**config.mk**
```make
export PLATFORM = ihp-sg13g2
export DESIGN_NAME = mult8x8_seq
export DESIGN_NICKNAME = d
export VERILOG_FILES = /design/src/rtl/mult8x8_pkg.sv /design/src/rtl/mult8x8_seq_mul4x4.sv /design/src/rtl/mult8x8_seq.sv
export SDC_FILE = /design/constraint.sdc
export NUM_CORES = 1
export LEC_CHECK = 0
export BUFFER_PORTS_ARGS = -buffer_cell sg13g2_buf_2
export CORE_MARGIN = 20
export CORE_UTILIZATION = 46
export CTS_CLUSTER_DIAMETER = 80
export DETAILED_ROUTE_END_ITERATION = 8
export HOLD_SLACK_MARGIN = 0.12
export MAX_ROUTING_LAYER = Metal4
export SETUP_SLACK_MARGIN = 0.5
export SLEW_MARGIN = 5
export SYNTH_ARGS = -nofsm -noshare
export SYNTH_HDL_FRONTEND = slang
export SYNTH_SLANG_ARGS = --single-unit
```
**constraint.sdc**
```tcl
create_clock -name clk -period 4.22 [get_ports clk]
set_input_delay 0.633 -clock clk [delete_from_list [all_inputs] [get_ports clk]]
set_output_delay 0.633 -clock clk [all_outputs]
set_load 0.005 [all_outputs]
```
**src/rtl/mult8x8_pkg.sv**
```systemverilog
`default_nettype none
// ============================================================================
// Module  : mult8x8_pkg
// Purpose : Shared widths, FSM states and step schedule for mult8x8_seq.
// Revision: 1.0 - initial release
// ============================================================================
package mult8x8_pkg;

    localparam int DW = 8;
    localparam int NW = 4;
    localparam int PW = 16;

    typedef enum logic [1:0] {
        IDLE = 2'b00,
        CALC = 2'b01,
        DONE = 2'b10
    } state_t;

    localparam logic [1:0] SH0 = 2'b00;
    localparam logic [1:0] SH4 = 2'b01;
    localparam logic [1:0] SH8 = 2'b10;

    typedef struct packed {
        logic       a_hi;
        logic       b_hi;
        logic [1:0] sh;
    } step_sel_t;

    // Step count -> which nibbles to multiply and how far to scale the result.
    function automatic step_sel_t step_sel(input logic [1:0] count);
        step_sel_t s;
        case (count)
            2'd0:    s = '{a_hi: 1'b0, b_hi: 1'b0, sh: SH0};
            2'd1:    s = '{a_hi: 1'b0, b_hi: 1'b1, sh: SH4};
            2'd2:    s = '{a_hi: 1'b1, b_hi: 1'b0, sh: SH4};
            default: s = '{a_hi: 1'b1, b_hi: 1'b1, sh: SH8};
        endcase
        return s;
    endfunction

endpackage
`default_nettype wire

```
**src/rtl/mult8x8_seq_mul4x4.sv**
```systemverilog
`default_nettype none
// ============================================================================
// Module  : mul4x4
// Purpose : Combinational 4x4 unsigned multiplier with 8-bit product.
// Revision: 1.0 - initial release
// ============================================================================
module mul4x4
    import mult8x8_pkg::*;
(
    input  logic [NW-1:0]   a,
    input  logic [NW-1:0]   b,
    output logic [2*NW-1:0] p
);

    assign p = {{NW{1'b0}}, a} * {{NW{1'b0}}, b};

endmodule
`default_nettype wire

```
**src/rtl/mult8x8_seq.sv**
```systemverilog
`default_nettype none
// ============================================================================
// Module  : mult8x8_seq
// Purpose : Sequential 8x8 unsigned multiplier, one nibble pair per cycle.
// Revision: 1.0 - initial release
// ============================================================================
module mult8x8_seq
    import mult8x8_pkg::*;
(
    input  logic          clk,
    input  logic          reset_n,
    input  logic          start,
    input  logic [DW-1:0] dataa,
    input  logic [DW-1:0] datab,
    output logic          busy,
    output logic          done,
    output logic [PW-1:0] product
);

    state_t          r_state;
    state_t          w_next;
    logic [1:0]      r_count;
    logic [DW-1:0]   r_a;
    logic [DW-1:0]   r_b;
    logic [PW-1:0]   r_acc;
    logic [PW-1:0]   r_product;
    logic            r_busy;
    logic            r_done;

    step_sel_t       w_sel;
    logic [NW-1:0]   w_a_nib;
    logic [NW-1:0]   w_b_nib;
    logic [2*NW-1:0] w_partial;
    logic [PW-1:0]   w_ext;
    logic [PW-1:0]   w_scaled;
    logic [PW-1:0]   w_sum;
    logic            w_accept;
    logic            w_last;

    assign w_sel   = step_sel(r_count);
    assign w_a_nib = w_sel.a_hi ? r_a[DW-1:NW] : r_a[NW-1:0];
    assign w_b_nib = w_sel.b_hi ? r_b[DW-1:NW] : r_b[NW-1:0];

    mul4x4 u_mul4x4 (
        .a (w_a_nib),
        .b (w_b_nib),
        .p (w_partial)
    );

    assign w_ext = {{(PW-2*NW){1'b0}}, w_partial};

    always_comb begin
        w_scaled = w_ext;
        case (w_sel.sh)
            SH4:     w_scaled = w_ext << 4;
            SH8:     w_scaled = w_ext << 8;
            default: w_scaled = w_ext;
        endcase
    end

    // Max result 0xFE01 fits in PW bits, so the plain add never wraps.
    assign w_sum = r_acc + w_scaled;

    always_comb begin
        w_next   = r_state;
        w_accept = 1'b0;
        w_last   = 1'b0;
        case (r_state)
            IDLE: begin
                if (start) begin
                    w_accept = 1'b1;
                    w_next   = CALC;
                end
            end
            CALC: begin
                if (r_count == 2'd3) begin
                    w_last = 1'b1;
                    w_next = DONE;
                end
            end
            DONE: begin
                if (start) begin
                    w_accept = 1'b1;
                    w_next   = CALC;
                end else begin
                    w_next = IDLE;
                end
            end
            default: w_next = IDLE;
        endcase
    end

    always_ff @(posedge clk or negedge reset_n) begin
        if (!reset_n) begin
            r_state   <= IDLE;
            r_count   <= 2'd0;
            r_a       <= '0;
            r_b       <= '0;
            r_acc     <= '0;
            r_product <= '0;
            r_busy    <= 1'b0;
            r_done    <= 1'b0;
        end else begin
            r_state <= w_next;
            r_busy  <= (w_next == CALC);
            r_done  <= (w_next == DONE);
            if (w_accept) begin
                r_a     <= dataa;
                r_b     <= datab;
                r_acc   <= '0;
                r_count <= 2'd0;
            end else if (r_state == CALC) begin
                r_acc   <= w_sum;
                r_count <= r_count + 2'd1;
                if (w_last) begin
                    r_product <= w_sum;
                end
            end
        end
    end

    assign busy    = r_busy;
    assign done    = r_done;
    assign product = r_product;

endmodule
`default_nettype wire

```
==> key figures, run 1 <==
Clock tree
  • CTS H-tree depth: 3
  • Clk slew on worst S/H paths: approximately 0.05 ns
  • Longest Clk Path Bufs: 2
  • Hold-fix buffers, CTS: 0
  • Clock root buffer: buf_4
  • Total clock sinks: 52
  • CTS tree: built
  • Worst-skew pair later-pin latency: approximately 0.24 ns
  • CTS Buf Count: 9

Global routing
  • Vias in the first global route: between 4,000 and 5,000
  • Initial antenna violation count: 0
  • Largest net degree at the start of global routing: 9
  • GR Overflow Total: 0
  • Total GRT Usage: just under 10%
  • Global-route wire length before repair: about 25,000 µm

Layout
  • Share of cells above drive strength 1: 10.7%
  • P&R area growth vs syn: 3.52%
  • Fill count: about 1,000
  • Net count, final: ~640
  • # diodes: 0

Critical path
  • Reg-to-Reg Start: r_count[0]
  • Slowest-stage cell, CP: a221oi_1
  • CP arrival: roughly 3.5 ns
  • Delay of the slowest cell on the worst path: 0.27 ns
  • CP cell instances: mux2_2 > buf_1 > buf_1 > nand2_2 > a21o_1 > nand3_1 > mux2_1 > nand2b_2 > a22oi_1 > buf_2 > a221oi_1 > or3_1 > a221oi_1 > buf_1 > nor4_1 > nor4_2 > and2_1 > o21ai_1 > or4_1 > nand4_1
  • CP most frequent cell: buf_1
  • CP endpoint kind: register
  • Required @ worst endpoint: between 4 and 5 ns
  • Reg2reg setup slack: around 0.80 ns
  • Worst-path fanout max: 8
  • CP delay by family, top: simple AND/OR/NAND/NOR gates
  • Worst Setup Start Kind: register
  • Critical path buffer and inverter count: 4
  • RR Endpoint: product[15]
  • R2R cell count: 20
  • CP Class: register to register

Detailed routing
  • Final WL: about 15,000 µm
  • Vias per cell: approximately 6.6
  • Drt pass-1 iters: 4
  • Initial DRC count: about 260
  • WL per Instance: roughly 24 µm
  • Final ANT Viol Nets: 0
  • DRC: 0
  • Vias: approximately 4,100

STA
  • Setup_tns: 0 ns
  • Final min period: about 3.4 ns
  • Setup violations, final: 0
  • Max Slew Vio Count: 0
  • Worst slew pin tran: 0.390 ns
  • Max Fclk: 293 MHz
  • Hold Fails Final Rpt: 0
  • Hold WS: 0.285 ns
  • Relative slew slack: a little over four fifths
  • Unrepaired setup endpoints after global routing: false
  • Tcrit/Tclk final: about four fifths
  • Worst Clk Skew: roughly 0.0092 ns
  • Pins over their fanout limit: 0

Die
  • Placeable Area: roughly 17,000 µm²
  • Starting Density: 47.5%
  • I/O pin cnt: 37
  • # rows: 34
  • Die width: about 170 µm
  • Die ar.: roughly 30,000 µm²
  • Tap cells: 0
  • Die height: ~170 µm

Min path
  • Worst hold path class: register to register
  • Hold Path End: product[8]
  • Hold path cells: 2
  • Hold_sp: product[8]

Synthesis
  • Seq cells post-synth: 52
  • Unique masters post-synth: 43
  • Cell area after synthesis: 8030 µm²
  • Synth cell count leaders: nand2_1, o21ai_1, dfrbpq_1, nor2_1, a21oi_1
  • Synth Instances: between 500 and 600
  • Synth Net Count: 585
  • Synth area leader: dfrbpq_1
  • Seq/Total Area, Yosys: a little under a third
  • Dominant cells by area after synthesis: dfrbpq_1, nand2_1, mux2_1, o21ai_1, xnor2_1
  • Count leader, synth: nand2_1
  • Yosys synthesis warning count: 1
  • Post-synth top area share: 31.7%
  • Main synth FF type: dfrbpq_1
  • Average size of a mapped cell: between 10 and 15 µm²

Place
  • Gpl congestion: between 0.6 and 0.7
  • Hpwl dp: 12,000 µm
  • PortBufs: 36

Status
  • Status: completed

Flow run
  • Max Cap Viol: 0
-- tightest hold or removal path: cells and delay by family (launching register included) --
kind | cells | cell delay, ns
AND/OR/NAND/NOR | 1 | 0.03
AO/OA/AOI/OAI | 1 | 0.04
flip-flops | 1 | 0.18
-- routing by layer --
metal	routed length [µm]	track usage, %
Metal5	0	-
Metal4	498	0
Metal2	7970	18.0
Metal3	6570	11.2
-- per-stage QoR --
step / area (µm²) / cells / setup WS (ns) / util, %
2_1_floorplan: 8030 / 566 / 1.44 / -
3_3_place_gp: 8080 / 596 / 0.787 / 47.8
3_5_place_dp: 8080 / 596 / 0.650 / 47.8
4_1_cts: 8230 / 609 / 0.630 / 48.7
5_1_grt: 8320 / 618 / 0.473 / 49.2
6_report: 8320 / 618 / 0.804 / 49.2
-- sequential cells by signal, summed over array words and instances, names as in the netlist --
signal   flops
product     16
r_acc       16
r_a          8
r_b          8
r_count      2
busy         1
done         1
-- cells in the final DEF, fill, tap and decap left out, types with 2 or more instances in the layout --
cell,instances
nand2_1,74
o21ai_1,55
dfrbpq_1,52
buf_1,44
buf_2,39
nor2_1,37
a21oi_1,34
mux2_1,29
xnor2_1,27
and2_1,24
nand3_1,24
inv_1,22
a21o_1,18
nand4_1,16
a221oi_1,13
a22oi_1,12
nand2b_1,11
nor3_1,10
buf_4,10
nor2b_1,8
nand3b_1,8
or2_1,7
xor2_1,7
or3_1,5
nor4_2,4
or4_1,4
and4_1,3
and3_1,3
mux4_1,3
mux2_2,2
a21oi_2,2
nor4_1,2
-- logic make-up (layout without fill, tap and decap cells) --
| group | Yosys count | count (layout) | share of synthesized area, % |
|---|---|---|---|
| AOI/OAI and AO/OA | 135 | 135 | 17.4 |
| xor gates and xnor gates | 34 | 34 | 6.14 |
| buffers and inverters | 63 | 115 | 8.29 |
| DFF | 52 | 52 | 31.7 |
| muxes | 34 | 34 | 8.47 |
| and+or+nand+nor | 248 | 248 | 28.0 |
-- final cells by class --
cell class | instances | area, µm² | share of cell area [%]
Sequential cell | 52 | 2550 | 30.6
Timing Repair Buffer | 84 | 688 | 8.27
Clock inverter | 4 | 21.8 | 0.262
Clock buffer | 9 | 131 | 1.57
Inverter | 18 | 98.0 | 1.18
Multi-Input combinational cell | 451 | 4830 | 58.1
-- worst max-delay path by stage --
| stage | start | slack, ns | end | depth (start not counted) |
|---|---|---|---|---|
| 4_1_cts | r_count[1] | 0.63 | product[13] | 18 |
| 2_1_floorplan | r_count[0] | 1.44 | product[15] | 19 |
| 6_report | r_count[0] | 0.80 | product[15] | 20 |
| 3_3_place_gp | r_count[1] | 0.79 | product[15] | 18 |
| 3_5_place_dp | r_count[1] | 0.65 | product[13] | 18 |
| 5_1_grt | r_count[1] | 0.47 | product[13] | 19 |
-- repair_timing --
item | in CTS | in global routing
hold endpoints to repair | 0 | 0
endpoints found under the setup margin | 0 | 8
setup buffers | 0 | 9
gates resized for setup | 0 | 3
Power of run 1 is not shown: default switching activity piles up to over one toggle a cycle in this logic, so the estimate is an artifact.
==> run 2: changes to the inputs <==
==> constraint.sdc (replaced) <==
create_clock -name clk -period 3.2 [get_ports clk]
set_input_delay 0.48 -clock clk [delete_from_list [all_inputs] [get_ports clk]]
set_output_delay 0.48 -clock clk [all_outputs]
set_load 0.005 [all_outputs]
==> run 2 against run 1 <==
Count of clock-buffer cells in the layout is 3 higher. Fmax up 8.5%. Worst hold slack better by 0.0033 ns. Sequential share of layout area fell by 2.6 points. Via count rose by 8.8%. First-iteration DRC count is 20% higher. Non-clock buffer count grew 74. Sequential cell count unchanged. Die area unchanged. Largest cell class unchanged.
==> key figures, run 2 (synthesized netlist as in run 1, its figures left out) <==
Critical path
  • CP Class: register to register
  • Slowest-stage cell, CP: dfrbpq_2
  • Delay of the slowest cell on the worst path: 0.23 ns (-0.04 ns)
  • Required @ worst endpoint: 3.32 ns (-1.01 ns)
  • CP arrival: 3.27 ns (-0.26 ns)
  • CP most frequent cell: buf_1
  • Worst-path fanout max: 8 (unchanged)
  • Critical path buffer and inverter count: 19 (+15)
  • CP endpoint kind: register
  • Worst Setup Start Kind: register
  • CP delay by family, top: buffers and inverters

Layout
  • Most frequent cells in the layout: buf_1, nand2_1, buf_2, o21ai_1, dfrbpq_1
  • P&R area growth vs syn: 13.4%
  • Net count, final: 709 (+12%)
  • Fill count: 1,007 (-1.4%)
  • Share of cells above drive strength 1: 16.3% (+5.6 points)
  • FF+latch area: 2550 µm² (+0.14%)
  • Footprint of the multi-input gates: 4920 µm² (+1.8%)
  • Commonest non-fill, non-tap cell in the layout: buf_1
  • Post-route core utilization: 53.9% (+4.7 points)
  • # diodes: 0 (unchanged)

Min path
  • Worst hold path class: register to register

STA
  • Worst Clk Skew: 0.0136 ns (+0.00431 ns)
  • Setup violations, final: 0 (unchanged)
  • Hold Fails Final Rpt: 0 (unchanged)
  • Final min period: 3.15 ns (-0.267 ns)
  • Max Fclk: 318 MHz (+8.5%)
  • Setup_tns: 0 ns (unchanged)
  • Worst slew pin tran: 0.332 ns (-0.0578 ns)
  • Relative slew slack: 86.7% (+2.3 points)
  • Pins over their fanout limit: 0 (unchanged)
  • Unrepaired setup endpoints after global routing: true
  • Tcrit/Tclk final: 98.4% (+17 points)
  • Max Slew Vio Count: 0 (unchanged)

Die
  • Starting Density: 47.5% (unchanged)
  • Die ar.: 29,600 µm² (unchanged)
  • Tap cells: 0 (unchanged)
  • # rows: 34 (unchanged)
  • I/O pin cnt: 37 (unchanged)
  • Die height: 172 µm (unchanged)
  • Placeable Area: 16,900 µm² (unchanged)
  • Die width: 172 µm (unchanged)

Detailed routing
  • Vias per cell: 6.40 (-3.2%)
  • DRC: 0 (unchanged)
  • Final WL: 16,800 µm (+12%)
  • Vias: 4,446 (+8.8%)
  • Initial DRC count: 307 (+20%)
  • Final ANT Viol Nets: 0 (unchanged)
  • Drt pass-1 iters: 5 (+1)
  • WL per Instance: 24.1 µm (-0.80%)

Clock tree
  • CTS Buf Count: 9 (unchanged)
  • Total clock sinks: 52 (unchanged)
  • Longest Clk Path Bufs: 2 (unchanged)
  • Clock root buffer: buf_4
  • CTS H-tree depth: 3 (unchanged)
  • CTS tree: built
  • Worst-skew pair later-pin latency: 0.24 ns (about the same)
  • Clk slew on worst S/H paths: 0.06 ns (about the same)

Global routing
  • Global-route wire length before repair: 26,000 µm (+5.5%)
  • Largest net degree at the start of global routing: 9 (unchanged)
  • Vias in the first global route: 4,135 (+3.0%)
  • GR Overflow Total: 0 (unchanged)
  • Total GRT Usage: 10.4% (+0.57 points)
  • Initial antenna violation count: 0 (unchanged)

Place
  • PortBufs: 36 (unchanged)
  • Gpl congestion: 0.605 (about the same)
  • Hpwl dp: 12,300 µm (+2.4%)

Flow run
  • Max Cap Viol: 0 (unchanged)

Status
  • Status: completed
==> run 2: changes by cell type in the layout (fill, tap and decap cells not counted), sizes merged <==
cell / previous run / this run
buf: 93 / 170
==> run 2: repair_timing <==
item	4_1_cts	5_1_grt
resized for setup	24	22
hold buffers	0	0
setup endpoints to repair	15	17
pin swaps	32	43
setup buffers	42	31
==> run 2: area by class of cell <==
type                    count  area share [%]
clock buffers              12            1.67
clock inverters             4           0.239
inverters                  18            1.08
multi-input cells         451            54.0
flip-flops and latches     52            28.0
repair buffers            158            15.0
==> run 2: final timing paths <==
kind | start | end | slack, ns | cells past startpoint
max reg2reg | r_count[1] | r_acc[4] | 0.05 | 30
min in group asynchronous | reset_n | product[10] | 0.50 | 1
max | r_count[1] | r_acc[4] | 0.05 | 30
min reg2reg | product[8] | product[8] | 0.29 | 2
min | product[8] | product[8] | 0.29 | 2
max in group asynchronous | reset_n | product[7] | 2.16 | 3
==> run 2: per-layer routing <==
metal   wire length [µm]  GRT usage [%]  up-vias
Metal5                 0              -        -
Metal4               890              0        0
Metal3              6950           11.2      171
Metal2              8930           19.8     1998
Metal1                 -              -     2277
==> run 2: through the flow <==
step	instance area [µm²]	cells	hold WS, ns	worst slack [ns]
after floorplan	8040	566	0.270	0.508
after global placement	8160	606	0.272	0.0329
after detailed placement	8160	606	0.277	-0.0292
after CTS	8740	664	0.294	0.239
after global routing	9110	695	0.309	-0.108
final	9110	695	0.288	0.0517
==> run 2: worst register-to-register path, delay by kind of cell, from the launching register on <==
kind | cells | stage delay, ns
buffers and inverters | 19 | 1.45
multiplexers | 1 | 0.22
AO/OA/AOI/OAI | 4 | 0.42
flip-flops | 1 | 0.23
AND/OR/NAND/NOR | 5 | 0.55
XOR/XNOR | 1 | 0.16
Power of run 2 is left out for the same reason.
==> run 3: changes to the inputs <==
--- a/config.mk
+++ b/config.mk
@@ -8,11 +8,12 @@
 export BUFFER_PORTS_ARGS = -buffer_cell sg13g2_buf_2
 export CORE_MARGIN = 20
 export CORE_UTILIZATION = 46
-export CTS_CLUSTER_DIAMETER = 80
+export CTS_CLUSTER_DIAMETER = 60
 export DETAILED_ROUTE_END_ITERATION = 8
 export HOLD_SLACK_MARGIN = 0.12
 export MAX_ROUTING_LAYER = Metal4
-export SETUP_SLACK_MARGIN = 0.5
+export REMOVE_ABC_BUFFERS = 1
+export SETUP_SLACK_MARGIN = 0.05
 export SLEW_MARGIN = 5
 export SYNTH_ARGS = -nofsm -noshare
 export SYNTH_HDL_FRONTEND = slang
==> run 3 against run 2 <==
Final cell count decreased by 5.2%. Register-to-register slack gained 0.06 ns. Critical endpoint is now product[15]. Worst hold slack lost 0.00096 ns. Setup slack better by 0.062 ns. Critical path depth shrank 13. Highest routed layer unchanged. Clock skew decreased by 0.0051 ns.
==> key figures, run 3 (synthesized netlist as in run 1, its figures left out) <==
Detailed routing
  • Final WL: 15,900 µm (-5.1%)
  • WL per Instance: 24.2 µm (+0.11%)
  • Vias: 4,280 (-3.7%)
  • DRC: 0 (unchanged)
  • Final ANT Viol Nets: 0 (unchanged)
  • Initial DRC count: 236 (-23%)
  • Drt pass-1 iters: 4 (-1)
  • Vias per cell: 6.49 (+1.5%)

Die
  • Die width: 172 µm (unchanged)
  • Die ar.: 29,600 µm² (unchanged)
  • Die height: 172 µm (unchanged)
  • I/O pin cnt: 37 (unchanged)
  • Starting Density: 47.5% (unchanged)
  • # rows: 34 (unchanged)
  • Tap cells: 0 (unchanged)
  • Placeable Area: 16,900 µm² (unchanged)

Layout
  • Footprint of the multi-input gates: 4880 µm² (-0.92%)
  • P&R area growth vs syn: 8.63%
  • Most frequent cells in the layout: buf_1, nand2_1, o21ai_1, dfrbpq_1, buf_2
  • # diodes: 0 (unchanged)
  • Fill count: 1,033 (+2.6%)
  • FF+latch area: 2550 µm² (unchanged)
  • Share of cells above drive strength 1: 14.0% (-2.3 points)
  • Net count, final: 676 (-4.7%)
  • Commonest non-fill, non-tap cell in the layout: buf_1

Min path
  • Worst hold path class: register to register
  • Hold_sp: product[1]

STA
  • Max Slew Vio Count: 0 (unchanged)
  • Worst Slack Setup Final: 0.113 ns (+0.0616 ns)
  • Unrepaired setup endpoints after global routing: true
  • Worst Clk Skew: 0.00843 ns (-0.00512 ns)
  • Tcrit/Tclk final: 96.5% (-1.9 points)
  • Pins over their fanout limit: 0 (unchanged)
  • Max Fclk: 324 MHz (+2.0%)
  • Worst slew pin tran: 0.370 ns (+0.0380 ns)
  • Final min period: 3.09 ns (-0.0616 ns)
  • Setup violations, final: 0 (unchanged)
  • Relative slew slack: 85.2% (-1.5 points)
  • Hold Fails Final Rpt: 0 (unchanged)

Critical path
  • Worst-path fanout max: 6 (-2)
  • Required @ worst endpoint: 3.33 ns (about the same)
  • CP arrival: 3.21 ns (-0.06 ns)
  • CP Class: register to register
  • Reg-to-Reg Start: r_count[0]
  • Worst Setup Start Kind: register
  • CP startpoint: r_count[0]
  • CP endpoint kind: register

Clock tree
  • Worst-skew pair later-pin latency: 0.25 ns (about the same)
  • Clk slew on worst S/H paths: 0.05 ns (about the same)
  • Hold-fix buffers, CTS: 0 (unchanged)
  • Clock root buffer: buf_4
  • Longest Clk Path Bufs: 2 (unchanged)
  • CTS H-tree depth: 3 (unchanged)
  • CTS Buf Count: 9 (unchanged)
  • Total clock sinks: 52 (unchanged)
  • CTS tree: built

Place
  • Gpl congestion: 0.603 (-0.26%)
  • PortBufs: 36 (unchanged)
  • Hpwl dp: 12,200 µm (-0.72%)
  • Pre-CTS setup slack: 0.00226 ns (+0.0314 ns)

Global routing
  • Vias in the first global route: 4,126 (-0.22%)
  • Global-route wire length before repair: 24,900 µm (-4.1%)
  • GR Overflow Total: 0 (unchanged)
  • Initial antenna violation count: 0 (unchanged)
  • Total GRT Usage: 10.0% (-0.37 points)
  • Largest net degree at the start of global routing: 9 (unchanged)

Status
  • Status: completed

Flow run
  • Max Cap Viol: 0 (unchanged)
==> run 3: per-layer routing <==
layer   track usage (%)  part of all wire [%]  wire length, µm  up-vias
Metal1                -                     -                -     2214
Metal2             18.2                    52             8200     1939
Metal3             11.4                    45             7130      127
Metal4            0.125                   3.7              595        0
Metal5                -                     0                0        -
==> run 3: layout make-up <==
cell class / count / share of cell area [%]
clock buffers: 9 / 1.50
clock inverters: 4 / 0.249
inverters: 18 / 1.12
multi-input cells: 451 / 55.9
flip-flops and latches: 52 / 29.2
repair buffers: 125 / 12.0
==> run 3: path summary, 6_finish.rpt <==
| path | endpoint | slack (ns) | cells after the start |
|---|---|---|---|
| min in group asynchronous | product[8] | 0.47 | 1 |
| worst max register to register | product[15] | 0.11 | 17 |
| worst min-delay path | product[1] | 0.29 | 2 |
| max in group asynchronous | r_a[0] | 1.94 | 4 |
| worst max-delay path | product[15] | 0.11 | 17 |
| worst min register to register | product[1] | 0.29 | 2 |
==> run 3: per-stage QoR <==
stage	utilization, %	std cells	setup TNS [ns]	cell area, µm²	hold slack, ns
6_report	51.6	659	0	8730	0.287
5_1_grt	51.6	659	-0.831	8730	0.305
4_1_cts	49.8	632	0	8420	0.291
3_5_place_dp	48.8	618	0	8250	0.277
3_3_place_gp	48.8	618	0	8250	0.270
2_1_floorplan	-	521	0	7470	0.270
==> run 3: critical path, stage by stage (launching register included) <==
cell      delay (ns)
dfrbpq_2        0.23
mux2_2          0.24
buf_2           0.11
and4_1          0.10
o21ai_1         0.09
nand3_1         0.18
mux2_2          0.22
nand2b_2        0.14
a22oi_1         0.17
a221oi_1        0.15
or3_1           0.20
a221oi_1        0.27
nor4_1          0.13
nor4_2          0.19
and2_1          0.16
o21ai_1         0.16
or4_1           0.20
nand4_1         0.04
==> run 3: what timing repair did <==
item,in CTS,in global routing
resized for setup,2,28
pin swaps,2,32
endpoints found under the setup margin,8,14
setup buffers,1,27
Power of run 3 is left out for the same reason.
